File: src/rtl/alu_pkg.sv
// Opcode map, flag bundle and opcode-class helper shared by the pipelined ALU.
package alu_pkg;

    localparam logic [4:0] ADD  = 5'b00000;
    localparam logic [4:0] ADDU = 5'b00001;
    localparam logic [4:0] SUB  = 5'b00010;
    localparam logic [4:0] SUBU = 5'b00011;
    localparam logic [4:0] INC  = 5'b00100;
    localparam logic [4:0] DEC  = 5'b00101;
    localparam logic [4:0] AND  = 5'b01000;
    localparam logic [4:0] OR   = 5'b01001;
    localparam logic [4:0] XOR  = 5'b01010;
    localparam logic [4:0] NOT  = 5'b01100;
    localparam logic [4:0] SLL  = 5'b10000;
    localparam logic [4:0] SRL  = 5'b10001;
    localparam logic [4:0] SLA  = 5'b10010;
    localparam logic [4:0] SRA  = 5'b10011;
    localparam logic [4:0] SLE  = 5'b11000;
    localparam logic [4:0] SLT  = 5'b11001;
    localparam logic [4:0] SGE  = 5'b11010;
    localparam logic [4:0] SGT  = 5'b11011;
    localparam logic [4:0] SEQ  = 5'b11100;
    localparam logic [4:0] SNE  = 5'b11101;

    typedef struct packed {
        logic vout;
        logic cout;
        logic illegal;
    } alu_flags_t;

    // add, addu, sub, subu, inc, dec all sit in 00000..00101
    function automatic logic is_arith(input logic [4:0] op);
        return (op[4:3] == 2'b00) && (op[2:0] <= 3'd5);
    endfunction

endpackage

File: src/rtl/alu_addsub.sv
// Shared adder for add/addu/sub/subu/inc/dec, selected by the low three opcode bits.
module alu_addsub #(
    parameter int WIDTH = 16
) (
    input  logic [WIDTH-1:0] a,
    input  logic [WIDTH-1:0] b,
    input  logic [2:0]       op,
    output logic [WIDTH-1:0] sum,
    output logic             vout,
    output logic             cout
);

    logic             subtract;
    logic             signed_op;
    logic [WIDTH-1:0] rhs;
    logic [WIDTH-1:0] rhs_x;
    logic [WIDTH:0]   total;

    always_comb begin
        subtract  = 1'b0;
        signed_op = 1'b0;
        case (op)
            3'b000: signed_op = 1'b1;
            3'b010: begin subtract = 1'b1; signed_op = 1'b1; end
            3'b011: subtract = 1'b1;
            3'b100: signed_op = 1'b1;
            3'b101: begin subtract = 1'b1; signed_op = 1'b1; end
            default: ;
        endcase

        // inc/dec reuse the adder with a constant 1 as the second operand
        rhs   = op[2] ? {{(WIDTH-1){1'b0}}, 1'b1} : b;
        rhs_x = subtract ? ~rhs : rhs;
        total = {1'b0, a} + {1'b0, rhs_x} + {{WIDTH{1'b0}}, subtract};
        sum   = total[WIDTH-1:0];
        cout  = total[WIDTH];
        vout  = signed_op & (a[WIDTH-1] == rhs_x[WIDTH-1]) & (sum[WIDTH-1] != a[WIDTH-1]);
    end

endmodule

File: src/rtl/alu_pipe.sv
// Two-stage valid/ready pipelined ALU: stage 1 registers operands, stage 2 computes and registers results.
// Define ALU_SAT_EN to saturate signed add/sub/inc/dec results on overflow.
module alu_pipe
    import alu_pkg::*;
#(
    parameter int WIDTH = 16
) (
    input  logic             clk,
    input  logic             rst_n,
    input  logic             in_valid,
    output logic             in_ready,
    input  logic [WIDTH-1:0] a,
    input  logic [WIDTH-1:0] b,
    input  logic [4:0]       alu_code,
    input  logic             coe,
    output logic             out_valid,
    input  logic             out_ready,
    output logic [WIDTH-1:0] c,
    output logic             vout,
    output logic             cout,
    output logic             illegal,
    output logic             vout_sticky,
    input  logic             clr_sticky
);

    localparam int SHW = $clog2(WIDTH);
`ifdef ALU_SAT_EN
    localparam logic [WIDTH-1:0] SMAX = {1'b0, {(WIDTH-1){1'b1}}};
    localparam logic [WIDTH-1:0] SMIN = {1'b1, {(WIDTH-1){1'b0}}};
`endif

    logic             s1_valid_q, s1_valid_d;
    logic [WIDTH-1:0] s1_a_q, s1_a_d;
    logic [WIDTH-1:0] s1_b_q, s1_b_d;
    logic [4:0]       s1_code_q, s1_code_d;
    logic             s1_coe_q, s1_coe_d;

    logic             out_valid_q, out_valid_d;
    logic [WIDTH-1:0] c_q, c_d;
    alu_flags_t       flags_q, flags_d;
    logic             sticky_q, sticky_d;

    logic             s2_load;
    logic [SHW-1:0]   amt;
    logic [WIDTH-1:0] as_sum;
    logic             as_vout;
    logic             as_cout;
    logic [WIDTH-1:0] res_c;
    alu_flags_t       res_flg;

    assign s2_load  = !out_valid_q || out_ready;
    assign in_ready = rst_n && (!s1_valid_q || s2_load);
    assign amt      = s1_b_q[SHW-1:0];

    alu_addsub #(.WIDTH(WIDTH)) u_addsub (
        .a    (s1_a_q),
        .b    (s1_b_q),
        .op   (s1_code_q[2:0]),
        .sum  (as_sum),
        .vout (as_vout),
        .cout (as_cout)
    );

    always_comb begin
        res_c   = '0;
        res_flg = '0;
        if (is_arith(s1_code_q)) begin
            res_c        = as_sum;
            res_flg.vout = as_vout;
            res_flg.cout = as_cout & ~s1_coe_q;
`ifdef ALU_SAT_EN
            // overflow direction follows the sign of a for add, sub, inc and dec alike
            if (as_vout)
                res_c = s1_a_q[WIDTH-1] ? SMIN : SMAX;
`endif
        end else begin
            case (s1_code_q)
                AND: res_c = s1_a_q & s1_b_q;
                OR:  res_c = s1_a_q | s1_b_q;
                XOR: res_c = s1_a_q ^ s1_b_q;
                NOT: res_c = ~s1_a_q;
                SLL: res_c = s1_a_q << amt;
                SRL: res_c = s1_a_q >> amt;
                SRA: res_c = $signed(s1_a_q) >>> amt;
                SLA: res_c = {s1_a_q[WIDTH-1], (WIDTH-1)'(s1_a_q << amt)};
                SLE: res_c = {{(WIDTH-1){1'b0}}, $signed(s1_a_q) <= $signed(s1_b_q)};
                SLT: res_c = {{(WIDTH-1){1'b0}}, $signed(s1_a_q) <  $signed(s1_b_q)};
                SGE: res_c = {{(WIDTH-1){1'b0}}, $signed(s1_a_q) >= $signed(s1_b_q)};
                SGT: res_c = {{(WIDTH-1){1'b0}}, $signed(s1_a_q) >  $signed(s1_b_q)};
                SEQ: res_c = {{(WIDTH-1){1'b0}}, s1_a_q == s1_b_q};
                SNE: res_c = {{(WIDTH-1){1'b0}}, s1_a_q != s1_b_q};
                default: res_flg.illegal = 1'b1;
            endcase
        end
    end

    always_comb begin
        s1_valid_d  = s1_valid_q;
        s1_a_d      = s1_a_q;
        s1_b_d      = s1_b_q;
        s1_code_d   = s1_code_q;
        s1_coe_d    = s1_coe_q;
        out_valid_d = out_valid_q;
        c_d         = c_q;
        flags_d     = flags_q;
        sticky_d    = sticky_q;

        if (in_ready) begin
            s1_valid_d = in_valid;
            if (in_valid) begin
                s1_a_d    = a;
                s1_b_d    = b;
                s1_code_d = alu_code;
                s1_coe_d  = coe;
            end
        end

        // result registers only change when they are empty or being drained
        if (s2_load) begin
            out_valid_d = s1_valid_q;
            if (s1_valid_q) begin
                c_d     = res_c;
                flags_d = res_flg;
            end
        end

        if (out_valid_q && out_ready && flags_q.vout)
            sticky_d = 1'b1;
        else if (clr_sticky)
            sticky_d = 1'b0;
    end

    always_ff @(posedge clk) begin
        if (!rst_n) begin
            s1_valid_q  <= 1'b0;
            s1_a_q      <= '0;
            s1_b_q      <= '0;
            s1_code_q   <= '0;
            s1_coe_q    <= 1'b0;
            out_valid_q <= 1'b0;
            c_q         <= '0;
            flags_q     <= '0;
            sticky_q    <= 1'b0;
        end else begin
            s1_valid_q  <= s1_valid_d;
            s1_a_q      <= s1_a_d;
            s1_b_q      <= s1_b_d;
            s1_code_q   <= s1_code_d;
            s1_coe_q    <= s1_coe_d;
            out_valid_q <= out_valid_d;
            c_q         <= c_d;
            flags_q     <= flags_d;
            sticky_q    <= sticky_d;
        end
    end

    assign out_valid   = out_valid_q;
    assign c           = c_q;
    assign vout        = flags_q.vout;
    assign cout        = flags_q.cout;
    assign illegal     = flags_q.illegal;
    assign vout_sticky = sticky_q;

endmodule

File: config.mk
export PLATFORM = ihp-sg13g2
export DESIGN_NAME = alu_pipe
export DESIGN_NICKNAME = d
export VERILOG_FILES = /design/src/rtl/alu_pkg.sv /design/src/rtl/alu_addsub.sv /design/src/rtl/alu_pipe.sv
export SDC_FILE = /design/constraint.sdc
export NUM_CORES = 1
export LEC_CHECK = 0
export BUFFER_PORTS_ARGS = -buffer_cell sg13g2_buf_2
export CAP_MARGIN = 20
export CORE_ASPECT_RATIO = 1.1
export CORE_MARGIN = 17
export CORE_UTILIZATION = 45
export CTS_CLUSTER_SIZE = 5
export DETAILED_ROUTE_END_ITERATION = 6
export RECOVER_POWER = 25
export SETUP_SLACK_MARGIN = 0.2
export SYNTH_ARGS = -nofsm -noshare
export SYNTH_HDL_FRONTEND = slang
export SYNTH_HIERARCHICAL = 1
export SYNTH_SLANG_ARGS = --single-unit
File: constraint.sdc
create_clock -name clk -period 3.33 [get_ports clk]
set_clock_uncertainty 0.2 [all_clocks]
set_input_delay 0.8325 -clock clk [delete_from_list [all_inputs] [get_ports clk]]
set_output_delay 0.8325 -clock clk [all_outputs]
set_load 0.01 [all_outputs]
# == Word-level counts from Yosys, hierarchy flattened ==
# Cells that the tools add are included.
# Widths: inputs -> output; s select.
# totals
in_bits,43
register_bits,60
out_inout_bits,22
# op_classes
n_mux,11
addsub,2
shift,3
n_bitwise,9
reduce_logical,16
n_eq_ne,22
order_cmp,5
# op_table
operator,count
$pmux 16 s14,1
$eq 5x5->1 const B,10
$mux 16,3
$not 16->16,2
$eq 5x4->1 const B,4
$add 16x16->17,1
$add 17x1->17,1
$and 16x16->16,1
$eq 16x16->1,1
$ge 16x16->1,1
$gt 16x16->1,1
$le 16x16->1,1
$lt 16x16->1,1
$ne 16x16->1,1
$or 16x16->16,1
$shl 16x4->16,1
$shr 16x4->16,1
$sshr 16x4->16,1
$xor 16x16->16,1
$reduce_or 14->1,1
$eq 3x2->1 const B,2
$eq 3x3->1 const B,2
$mux 1,6
$logic_and 1x1->1,4
14 further kinds,19

# == Longest topological paths before layout ==
# Gate-level depths: netlist of run 1.
# depth
ltp_word,9
ltp_mapped,19
ltp_nobuf,16

# == Hierarchy ==
# Netlist of run 1, hierarchy kept.
# by_module_without_submodules
module,area_per_inst_um2,seq_area_each_um2,n_inst,cells_each
alu_pipe,9690.5,2939.3,1,749
alu_addsub,2264.2,0.0,1,210

# == Worst setup path after synthesis of run 1 ==
# OpenSTA, ideal clock, no wires.
# synth_path
path_kind,register -> register
startpoint,reg s1_code_q[2]
endpoint,"reg c_q[14], in the netlist c[14]"
arrival_time_ns,2.040
slack_ns,0.967
synth_period_minus_slack_ns,2.363
path_stages_with_launch,19
required_time_ns,3.008
n_path_buf,2
path_cell_list,dfrbpq_1 -> buf_8 -> nand3b_1 -> buf_8 -> o21ai_1 -> xnor2_1 -> nor4_2 -> o21ai_1 -> a22oi_1 -> nand3b_1 -> a21o_1 -> and2_1 -> a21o_1 -> o21ai_1 -> xnor2_1 -> a21oi_1 -> o21ai_1 -> a221oi_1 -> nor2_1
# synth_between
elab_chain_len,7
word_cells_on_any_way,28
cone_classes,2 x add/sub; 1 x order compare; 17 x eq/ne; 5 x mux; 1 x bitwise; 2 x reduce/logical
# synth_lines
element,line,rtl
from (decl),alu_pipe.sv:35,"logic [4:0] s1_code_q, s1_code_d;"
from (signal assigned),alu_pipe.sv:148,s1_code_q <= s1_code_d;
$eq 3x2->1 or $eq 3x3->1 (tied branches),alu_addsub.sv:22,case (op)
$reduce_or 3->1 (no line),--,
$mux 1,alu_addsub.sv:22,
$mux 16,alu_addsub.sv:33,rhs_x = subtract ? ~rhs : rhs;
$add 16x16->17,alu_addsub.sv:34,"total = {1'b0, a} + {1'b0, rhs_x} + {{WIDTH{1'b0}}, subtract};"
$add 17x1->17 *,alu_addsub.sv:34,
net as_sum[14],alu_pipe.sv:45,logic [WIDTH-1:0] as_sum;
$mux 16 *,alu_pipe.sv:67,if (is_arith(s1_code_q)) begin
to (signal assigned),alu_pipe.sv:141,c_q <= '0;
to (signal assigned),alu_pipe.sv:151,c_q <= c_d;
to (decl),alu_pipe.sv:39,"logic [WIDTH-1:0] c_q, c_d;"
# The timed path passes the listed nets; every way through them passes the cells marked *.
# A chain may end at the register's enable or synchronous reset.

# == Worst setup path in the final report of run 1 ==
# layout_path
startpoint,reg s1_code_q[1]
endpoint,"reg c_q[10], in the netlist c[10]"
# layout_between
elab_chain_len,7
word_cells_on_any_way,26
cone_classes,2 x add/sub; 1 x order compare; 17 x eq/ne; 4 x mux; 2 x reduce/logical
# layout_lines
element,line
$eq 3x2->1 or $eq 3x3->1 (tied branches),alu_addsub.sv:22
$reduce_or 3->1 (no line) *,--
$mux 1 *,alu_addsub.sv:22
$mux 16,alu_addsub.sv:33
$add 16x16->17,alu_addsub.sv:34
$add 17x1->17 *,alu_addsub.sv:34
net as_sum[10],alu_pipe.sv:45
$mux 16 *,alu_pipe.sv:67
# Marks and branches as above.

==> results of run 1 <==
[layout make-up]
type | count | area (µm²)
Clock buffer | 17 | 749
Sequential cell | 60 | 2940
Multi-Input combinational cell | 751 | 7800
Tie cell | 60 | 435
Timing Repair Buffer | 183 | 1420
Fill cell | 1608 | 12100
Clock inverter | 4 | 21.8
Inverter | 60 | 332
[cell usage in the layout, fill, tap and decap left out, types with 15 or more instances in the layout]
master	n
o21ai_1	144
buf_1	134
a21oi_1	102
nor2_1	75
inv_1	61
dfrbpq_1	60
tiehi	60
nand3_1	57
buf_2	49
mux2_1	47
nand2_1	45
xnor2_1	43
nor3_1	38
nor2b_1	36
nand2b_1	29
a221oi_1	21
a21o_1	18
buf_16	16
or2_1	15
[kinds of logic (layout without fill, tap and decap cells)]
group	after synthesis	in the layout	synth area share, %
simple gates	347	347	25.9
compound gates	297	297	24.2
buf+inv	147	264	10.1
flops	60	60	24.6
xor+xnor	55	55	6.68
mux	52	52	8.42
other cells	1	60	0.0607
[registers in the layout (all words and copies together) (netlist names), 5 cells and up]
name	flops
c	16
s1_code_q	5
s1_a_q	16
s1_b_q	16
[where the power goes]
part / total [mW] / internal, mW / switching, mW
Sequential: 1.07 / 1.03 / 0.0361
Clock: 1.00 / 0.723 / 0.280
Combinational: 0.618 / 0.254 / 0.364
[per-layer routing]
metal	vias to the layer above	part of all wire [%]	GRT usage [%]
Metal2	3168	48	24.4
Metal3	278	44	15.7
Metal4	0	8.0	0.943
Metal1	3664	-	-
Metal5	-	0	0
[worst register-to-register path, stage delays in order, from the launching register on]
cell	delay (ps)
dfrbpq_1	220
buf_2	150
buf_2	160
inv_1	110
buf_1	140
and2_1	140
a21oi_1	120
o21ai_1	80
o21ai_1	200
nand2_1	170
a21oi_1	100
nor2_1	70
o21ai_1	170
xnor2_1	130
a221oi_1	250
nand2_1	130
a221oi_1	110
nor2_1	60
[stage by stage]
stage,power [mW],instances
after floorplan,1.53,1018
after global placement,1.69,1114
after detailed placement,1.69,1114
after CTS,2.71,1135
after global routing,2.83,1135
final,2.69,1135
[worst min-delay path by stage]
stage               start         end  cells after the start
2_1_floorplan    s1_coe_q    s1_coe_q                      2
5_1_grt        s1_a_q[14]  s1_a_q[14]                      2
4_1_cts        s1_a_q[14]  s1_a_q[14]                      2
3_3_place_gp   s1_a_q[14]  s1_a_q[14]                      2
6_report       s1_a_q[14]  s1_a_q[14]                      2
3_5_place_dp   s1_a_q[14]  s1_a_q[14]                      2
==> summary.md, run 1 <==
| Metric | Value |
|---|---|
| Outcome | `finished with violations` |
| Violated checks | `max-fanout violations` |
| Post-layout util | `53.1%` |
| Synth area leader | `dfrbpq_1` |
| Fin crit share | `84.8%` |
| Largest cells by area after synthesis | `dfrbpq_1, o21ai_1, a21oi_1` |
| Count leader, synth | `o21ai_1` |
| First DRT Iteration DRCs | `452` |
| Reg2reg start | `s1_code_q[1]` |
| WP data required | `3320 ps` |
| Worst path arrival time | `2820 ps` |
| Core area | `roughly 0.026 mm²` |
| Largest net degree at the start of global routing | `17` |
| Mapped cell area | `0.0120 mm²` |
| Setup_tns | `0 ps` |
| Fin crit period | `~2800 ps` |
| Die area | `slightly below 0.04 mm²` |
| DP HPWL | `23.2 mm` |
| RSZ-0062 raised after global routing | `false` |
| Crit path depth | `17` |
| WL Metal3 | `~13 mm` |
| Clock latency on the worst-skew pair | `~320 ps` |
| FF+latch count, synth | `60` |
| CP cell instances | `buf_2 -> buf_2 -> inv_1 -> buf_1 -> and2_1 -> a21oi_1 -> o21ai_1 -> o21ai_1 -> nand2_1 -> a21oi_1 -> nor2_1 -> o21ai_1 -> xnor2_1 -> a221oi_1 -> nand2_1 -> a221oi_1 -> nor2_1` |
| Drt pass-1 iters | `5` |
| Post-synthesis cell type count | `39` |
| PD cells | `between 150 and 200 mW/mm²` |
| Setup ws final | `506 ps` |
| Buf/Inv on CP | `4` |
| Antenna cells | `0` |
| Pre-CTS WS | `533 ps` |
| Setup Fix Bufs, Post-CTS | `0` |
| Antenna Nets Post-Route | `0` |
| Largest stage delay, worst path | `250 ps` |
| IO Count | `between 60 and 70` |
| Wl on Metal2 | `13.6 mm` |
| Crit path max fanout | `8` |
| Hold buffer count at cts | `0` |
| Worst Hold Class | `reg2reg` |
| Placed instance area | `about 0.013 mm²` |
| Global route overflow | `0` |
| Worst IR Drop VDD | `0.0110 V` |
| Clk sinks | `60` |
| Sequential area share after synthesis | `24.6%` |
| Yosys Warn Count | `4` |
| Crit path capture | `c[10]` |
| CTS tree | `built` |
| N_taps | `0` |
| Commonest cells in the netlist | `o21ai_1, a21oi_1, nor2_1` |
| Net count, final | `1176` |
| Syn_area_per_cell | `12.5 µm²` |
| Starting Density | `between 40 and 50%` |
| Max-fanout violation count | `1` |
| Crit-path most repeated cell | `o21ai_1` |
| Mapped Cells | `between 900 and 1000` |
| Metal4 WL post-DR | `2.27 mm` |
| Number of H-tree levels | `4` |
| Main synth FF type | `dfrbpq_1` |
| Final Setup Violations | `0` |
| CTS Buffer Depth | `2` |
| Crit. Startpoint | `s1_code_q[1]` |
| Die height | `205 µm` |
| Slew headroom | `87.1%` |
| # rows | `44` |
| DR WL/cell | `25.1 µm` |
| Final slew viol count | `0` |
| Avg Vias per Cell | `6.26` |
| Slew @ Worst Pin | `323 ps` |
| Setup crit end kind | `register` |
| First-pass GRT wire length | `44.6 mm` |
| Slowest-stage cell, CP | `a221oi_1` |
| Largest delay contributor family on the critical path | `compound AO/OA/AOI/OAI gates` |
| Via count | `just over 7000` |
| IO Port Bufs | `64` |
| Worst reg2reg path endpoint | `c[10]` |
| GRT Overall Usage | `9.97%` |
| CTS root buf | `buf_8` |
| Synth top area share | `24.6%` |
| Final hold slack | `89.4 ps` |
| Number of global-route vias before repair | `7007` |
| Number of CTS-inserted buffers | `17` |
| LEAKAGE | `800 nW` |
| Reg2reg setup slack | `a little over 500 ps` |
| Resize count post-CTS | `0` |
| Worst R2R Path Depth | `17` |
| Share of layout cells above drive strength 1 | `7.31%` |
| Initial antenna violation count | `0` |
| Type of origin of the critical path | `register` |
| Max-cap violation count | `0` |
| Placer Congestion | `roughly 0.50` |
| Final instance area | `0.0137 mm²` |
| DRC | `0` |
| Crit Path Class | `reg2reg` |
| Drt total wl | `28.5 mm` |
| Final hold vios | `0` |
| Clk slew on worst S/H paths | `30 ps` |
| F_max | `about 350 MHz` |
| Die Wd | `189 µm` |
| Area growth, synth to finish | `14.5%` |
No activity file was read; power rests on OpenSTA's default activity.
==> inputs of run 2 (changes only) <==
==> constraint.sdc (replaced) <==
create_clock -name clk -period 2.8 [get_ports clk]
set_clock_uncertainty 0.2 [all_clocks]
set_input_delay 0.7 -clock clk [delete_from_list [all_inputs] [get_ports clk]]
set_output_delay 0.7 -clock clk [all_outputs]
set_load 0.01 [all_outputs]
==> run 2 against run 1 <==
Sequential power up 20%. Die area unchanged. First-iteration DRC count up 33%. Wire length up 0.30%. Flip-flop and latch count unchanged. Non-clock buffer count up 34. Hold slack worse by 2.7 ps. The flow still finishes with violations (max-fanout violations). Combinational power up 22%. Final cell count up 3.0%.
==> summary.md, run 2 (synthesized netlist as in run 1, its figures left out) <==
| Metric | Value |
|---|---|
| Crit. Startpoint | `s1_code_q[1]` |
| Final hold vios | `0 (unchanged)` |
| GRT Overall Usage | `9.87% (-0.10 points)` |
| Largest net degree at the start of global routing | `17 (unchanged)` |
| IO Count | `65 (unchanged)` |
| Clk slew on worst S/H paths | `30 ps (about the same)` |
| Starting Density | `46.4% (unchanged)` |
| N_taps | `0 (unchanged)` |
| Switching share of power | `25.2% (-0.041 points)` |
| Clk sinks | `60 (unchanged)` |
| Area growth, synth to finish | `17.5%` |
| CP cell instances | `buf_2 -> xnor2_1 -> o21ai_1 -> buf_1 -> nor2_2 -> nor4_2 -> o21ai_1 -> buf_2 -> a22oi_1 -> nand3b_1 -> a21o_1 -> a22oi_1 -> nor3_2 -> buf_2 -> mux2_1 -> nand3b_1 -> a22oi_1 -> nor2_1` |
| Setup crit end kind | `register` |
| RSZ-0062 raised after global routing | `true` |
| Filler cell count | `1563 (-2.8%)` |
| Final slew viol count | `0 (unchanged)` |
| Cell-internal power | `2.41 mW (+20%)` |
| Hold_sp | `s1_a_q[14]` |
| Fin crit share | `90.5% (+5.7 points)` |
| Max-fanout violation count | `1 (unchanged)` |
| PD cells | `229 mW/mm² (+17%)` |
| Slew @ Worst Pin | `330 ps (+7.09 ps)` |
| Die height | `205 µm (unchanged)` |
| Outcome | `finished with violations` |
| Type of origin of the critical path | `register` |
| DP HPWL | `23.1 mm (-0.32%)` |
| Commonest cells after routing, fill and taps aside | `buf_1, o21ai_1, a21oi_1, nor2_1` |
| Die Wd | `189 µm (unchanged)` |
| Final hold slack | `86.7 ps (-2.73 ps)` |
| Final Power | `3.22 mW (+20%)` |
| Avg Vias per Cell | `6.25 (-0.23%)` |
| CTS Buffer Depth | `2 (unchanged)` |
| Die area | `0.0388 mm² (unchanged)` |
| Net count, final | `1210 (+2.9%)` |
| Number of CTS-inserted buffers | `17 (unchanged)` |
| Post-Layout Cell Count | `1169 (+3.0%)` |
| Seq pwr share | `39.6% (-0.2 points)` |
| First-pass GRT wire length | `44.5 mm (-0.19%)` |
| IO Port Bufs | `64 (unchanged)` |
| DP Cell Count | `1122 (+0.72%)` |
| Initial antenna violation count | `0 (unchanged)` |
| LEAKAGE | `791 nW (-1.1%)` |
| # rows | `44 (unchanged)` |
| Global route overflow | `0 (unchanged)` |
| Worst reg2reg path endpoint | `vout` |
| Antenna Nets Post-Route | `0 (unchanged)` |
| DR WL/cell | `24.4 µm (-2.6%)` |
| NetSw | `0.812 mW (+20%)` |
| Reg2reg setup slack | `270 ps (-240 ps)` |
| Slowest-stage cell, CP | `dfrbpq_2` |
| Placer Congestion | `0.521 (+3.3%)` |
| F_max | `395 MHz (+11%)` |
| Crit path capture | `vout` |
| Reg2reg start | `s1_code_q[1]` |
| CTS root buf | `buf_8` |
| Worst path arrival time | `2520 ps (-300 ps)` |
| Largest stage delay, worst path | `200 ps (-50 ps)` |
| Post-layout util | `54.5% (+1.4 points)` |
| WP data required | `2790 ps (-530 ps)` |
| First DRT Iteration DRCs | `600 (+33%)` |
| Number of global-route vias before repair | `7019 (+0.17%)` |
| Antenna cells | `0 (unchanged)` |
| Buf/Inv on CP | `4 (unchanged)` |
| Max-cap violation count | `0 (unchanged)` |
| DRC | `0 (unchanged)` |
| Fin crit period | `2530 ps (-290 ps)` |
| Clock latency on the worst-skew pair | `310 ps (about the same)` |
| Number of H-tree levels | `4 (unchanged)` |
| Final Setup Violations | `0 (unchanged)` |
| Crit Path Class | `reg2reg` |
| Hold buffer count at cts | `0 (unchanged)` |
| Slew headroom | `86.8% (-0.28 points)` |
| Core area | `0.0258 mm² (unchanged)` |
| Drt total wl | `28.6 mm (+0.30%)` |
| Worst R2R Path Depth | `18 (+1)` |
| Crit path depth | `18 (+1)` |
| Commonest non-fill, non-tap cell in the layout | `buf_1` |
| Largest delay contributor family on the critical path | `compound AO/OA/AOI/OAI gates` |
| Violated checks | `max-fanout violations` |
| Hold Crit Depth | `2 (unchanged)` |
| Combinational power share | `23.5% (+0.5 points)` |
| Clk pwr share | `37.0% (-0.3 points)` |
| Storage element area | `0.00295 mm² (+0.25%)` |
| CTS tree | `built` |
| Crit path max fanout | `4 (-4)` |
| Worst IR Drop VDD | `0.00928 V (-16%)` |
| Via count | `7306 (+2.8%)` |
| Setup_tns | `0 ps (unchanged)` |
| Share of layout cells above drive strength 1 | `9.58% (+2.3 points)` |
| Drt pass-1 iters | `5 (unchanged)` |
| Worst Hold Class | `reg2reg` |
| Multi-input logic area | `0.00784 mm² (+0.58%)` |
run 2: cell count changes in the layout (fill, tap and decap cells not counted), sizes merged:
cell	before	now
buf	200	234
run 2: worst min-delay path by stage:
stage                       endpoint  slack, ps
after floorplan             s1_coe_q         70
after global placement    s1_a_q[14]         80
after detailed placement  s1_a_q[14]         80
after CTS                 s1_a_q[14]         90
after global routing      s1_a_q[14]        100
final                     s1_a_q[14]         90
run 2: worst min-delay path, stage by stage (launching register included):
cell,delay (ps)
dfrbpq_1,180
nand3_1,40
o21ai_1,40
run 2: area by class of cell:
type / instances / share of cell area (%)
inverter: 60 / 2.38
tie: 60 / 3.10
clock inverter: 4 / 0.155
multi-input combinational: 751 / 55.8
timing repair buffer: 217 / 12.3
sequential: 60 / 21.0
clock buffer: 17 / 5.33
run 2: stage by stage:
step           worst slack (ps)  cell area (µm²)
5_1_grt                    53.5            14100
3_3_place_gp                135            13000
4_1_cts                     206            13800
2_1_floorplan               437            12400
6_report                    266            14100
3_5_place_dp               71.2            13000
run 2: power by group through the flow:
stage                     Combinational, mW  Sequential [mW]  Clock, mW
after floorplan                       0.550             1.28          0
after global placement                0.719             1.28          0
after detailed placement              0.724             1.28          0
after CTS                             0.729             1.27       1.21
after global routing                  0.834             1.28       1.26
final                                 0.756             1.28       1.19
run 2: per-layer routing:
layer / share of wire [%] / track usage (%) / wire length, µm
Metal2: 48 / 24.1 / 13900
Metal3: 44 / 15.8 / 12700
Metal4: 7.2 / 0.575 / 2070
Metal5: 0.014 / 0 / 4
run 2: timing repair:
action                     in CTS  in global routing
setup endpoints to repair       6                 12
gates resized for setup         2                 27
pin swaps                       2                 19
setup buffers                   3                 23
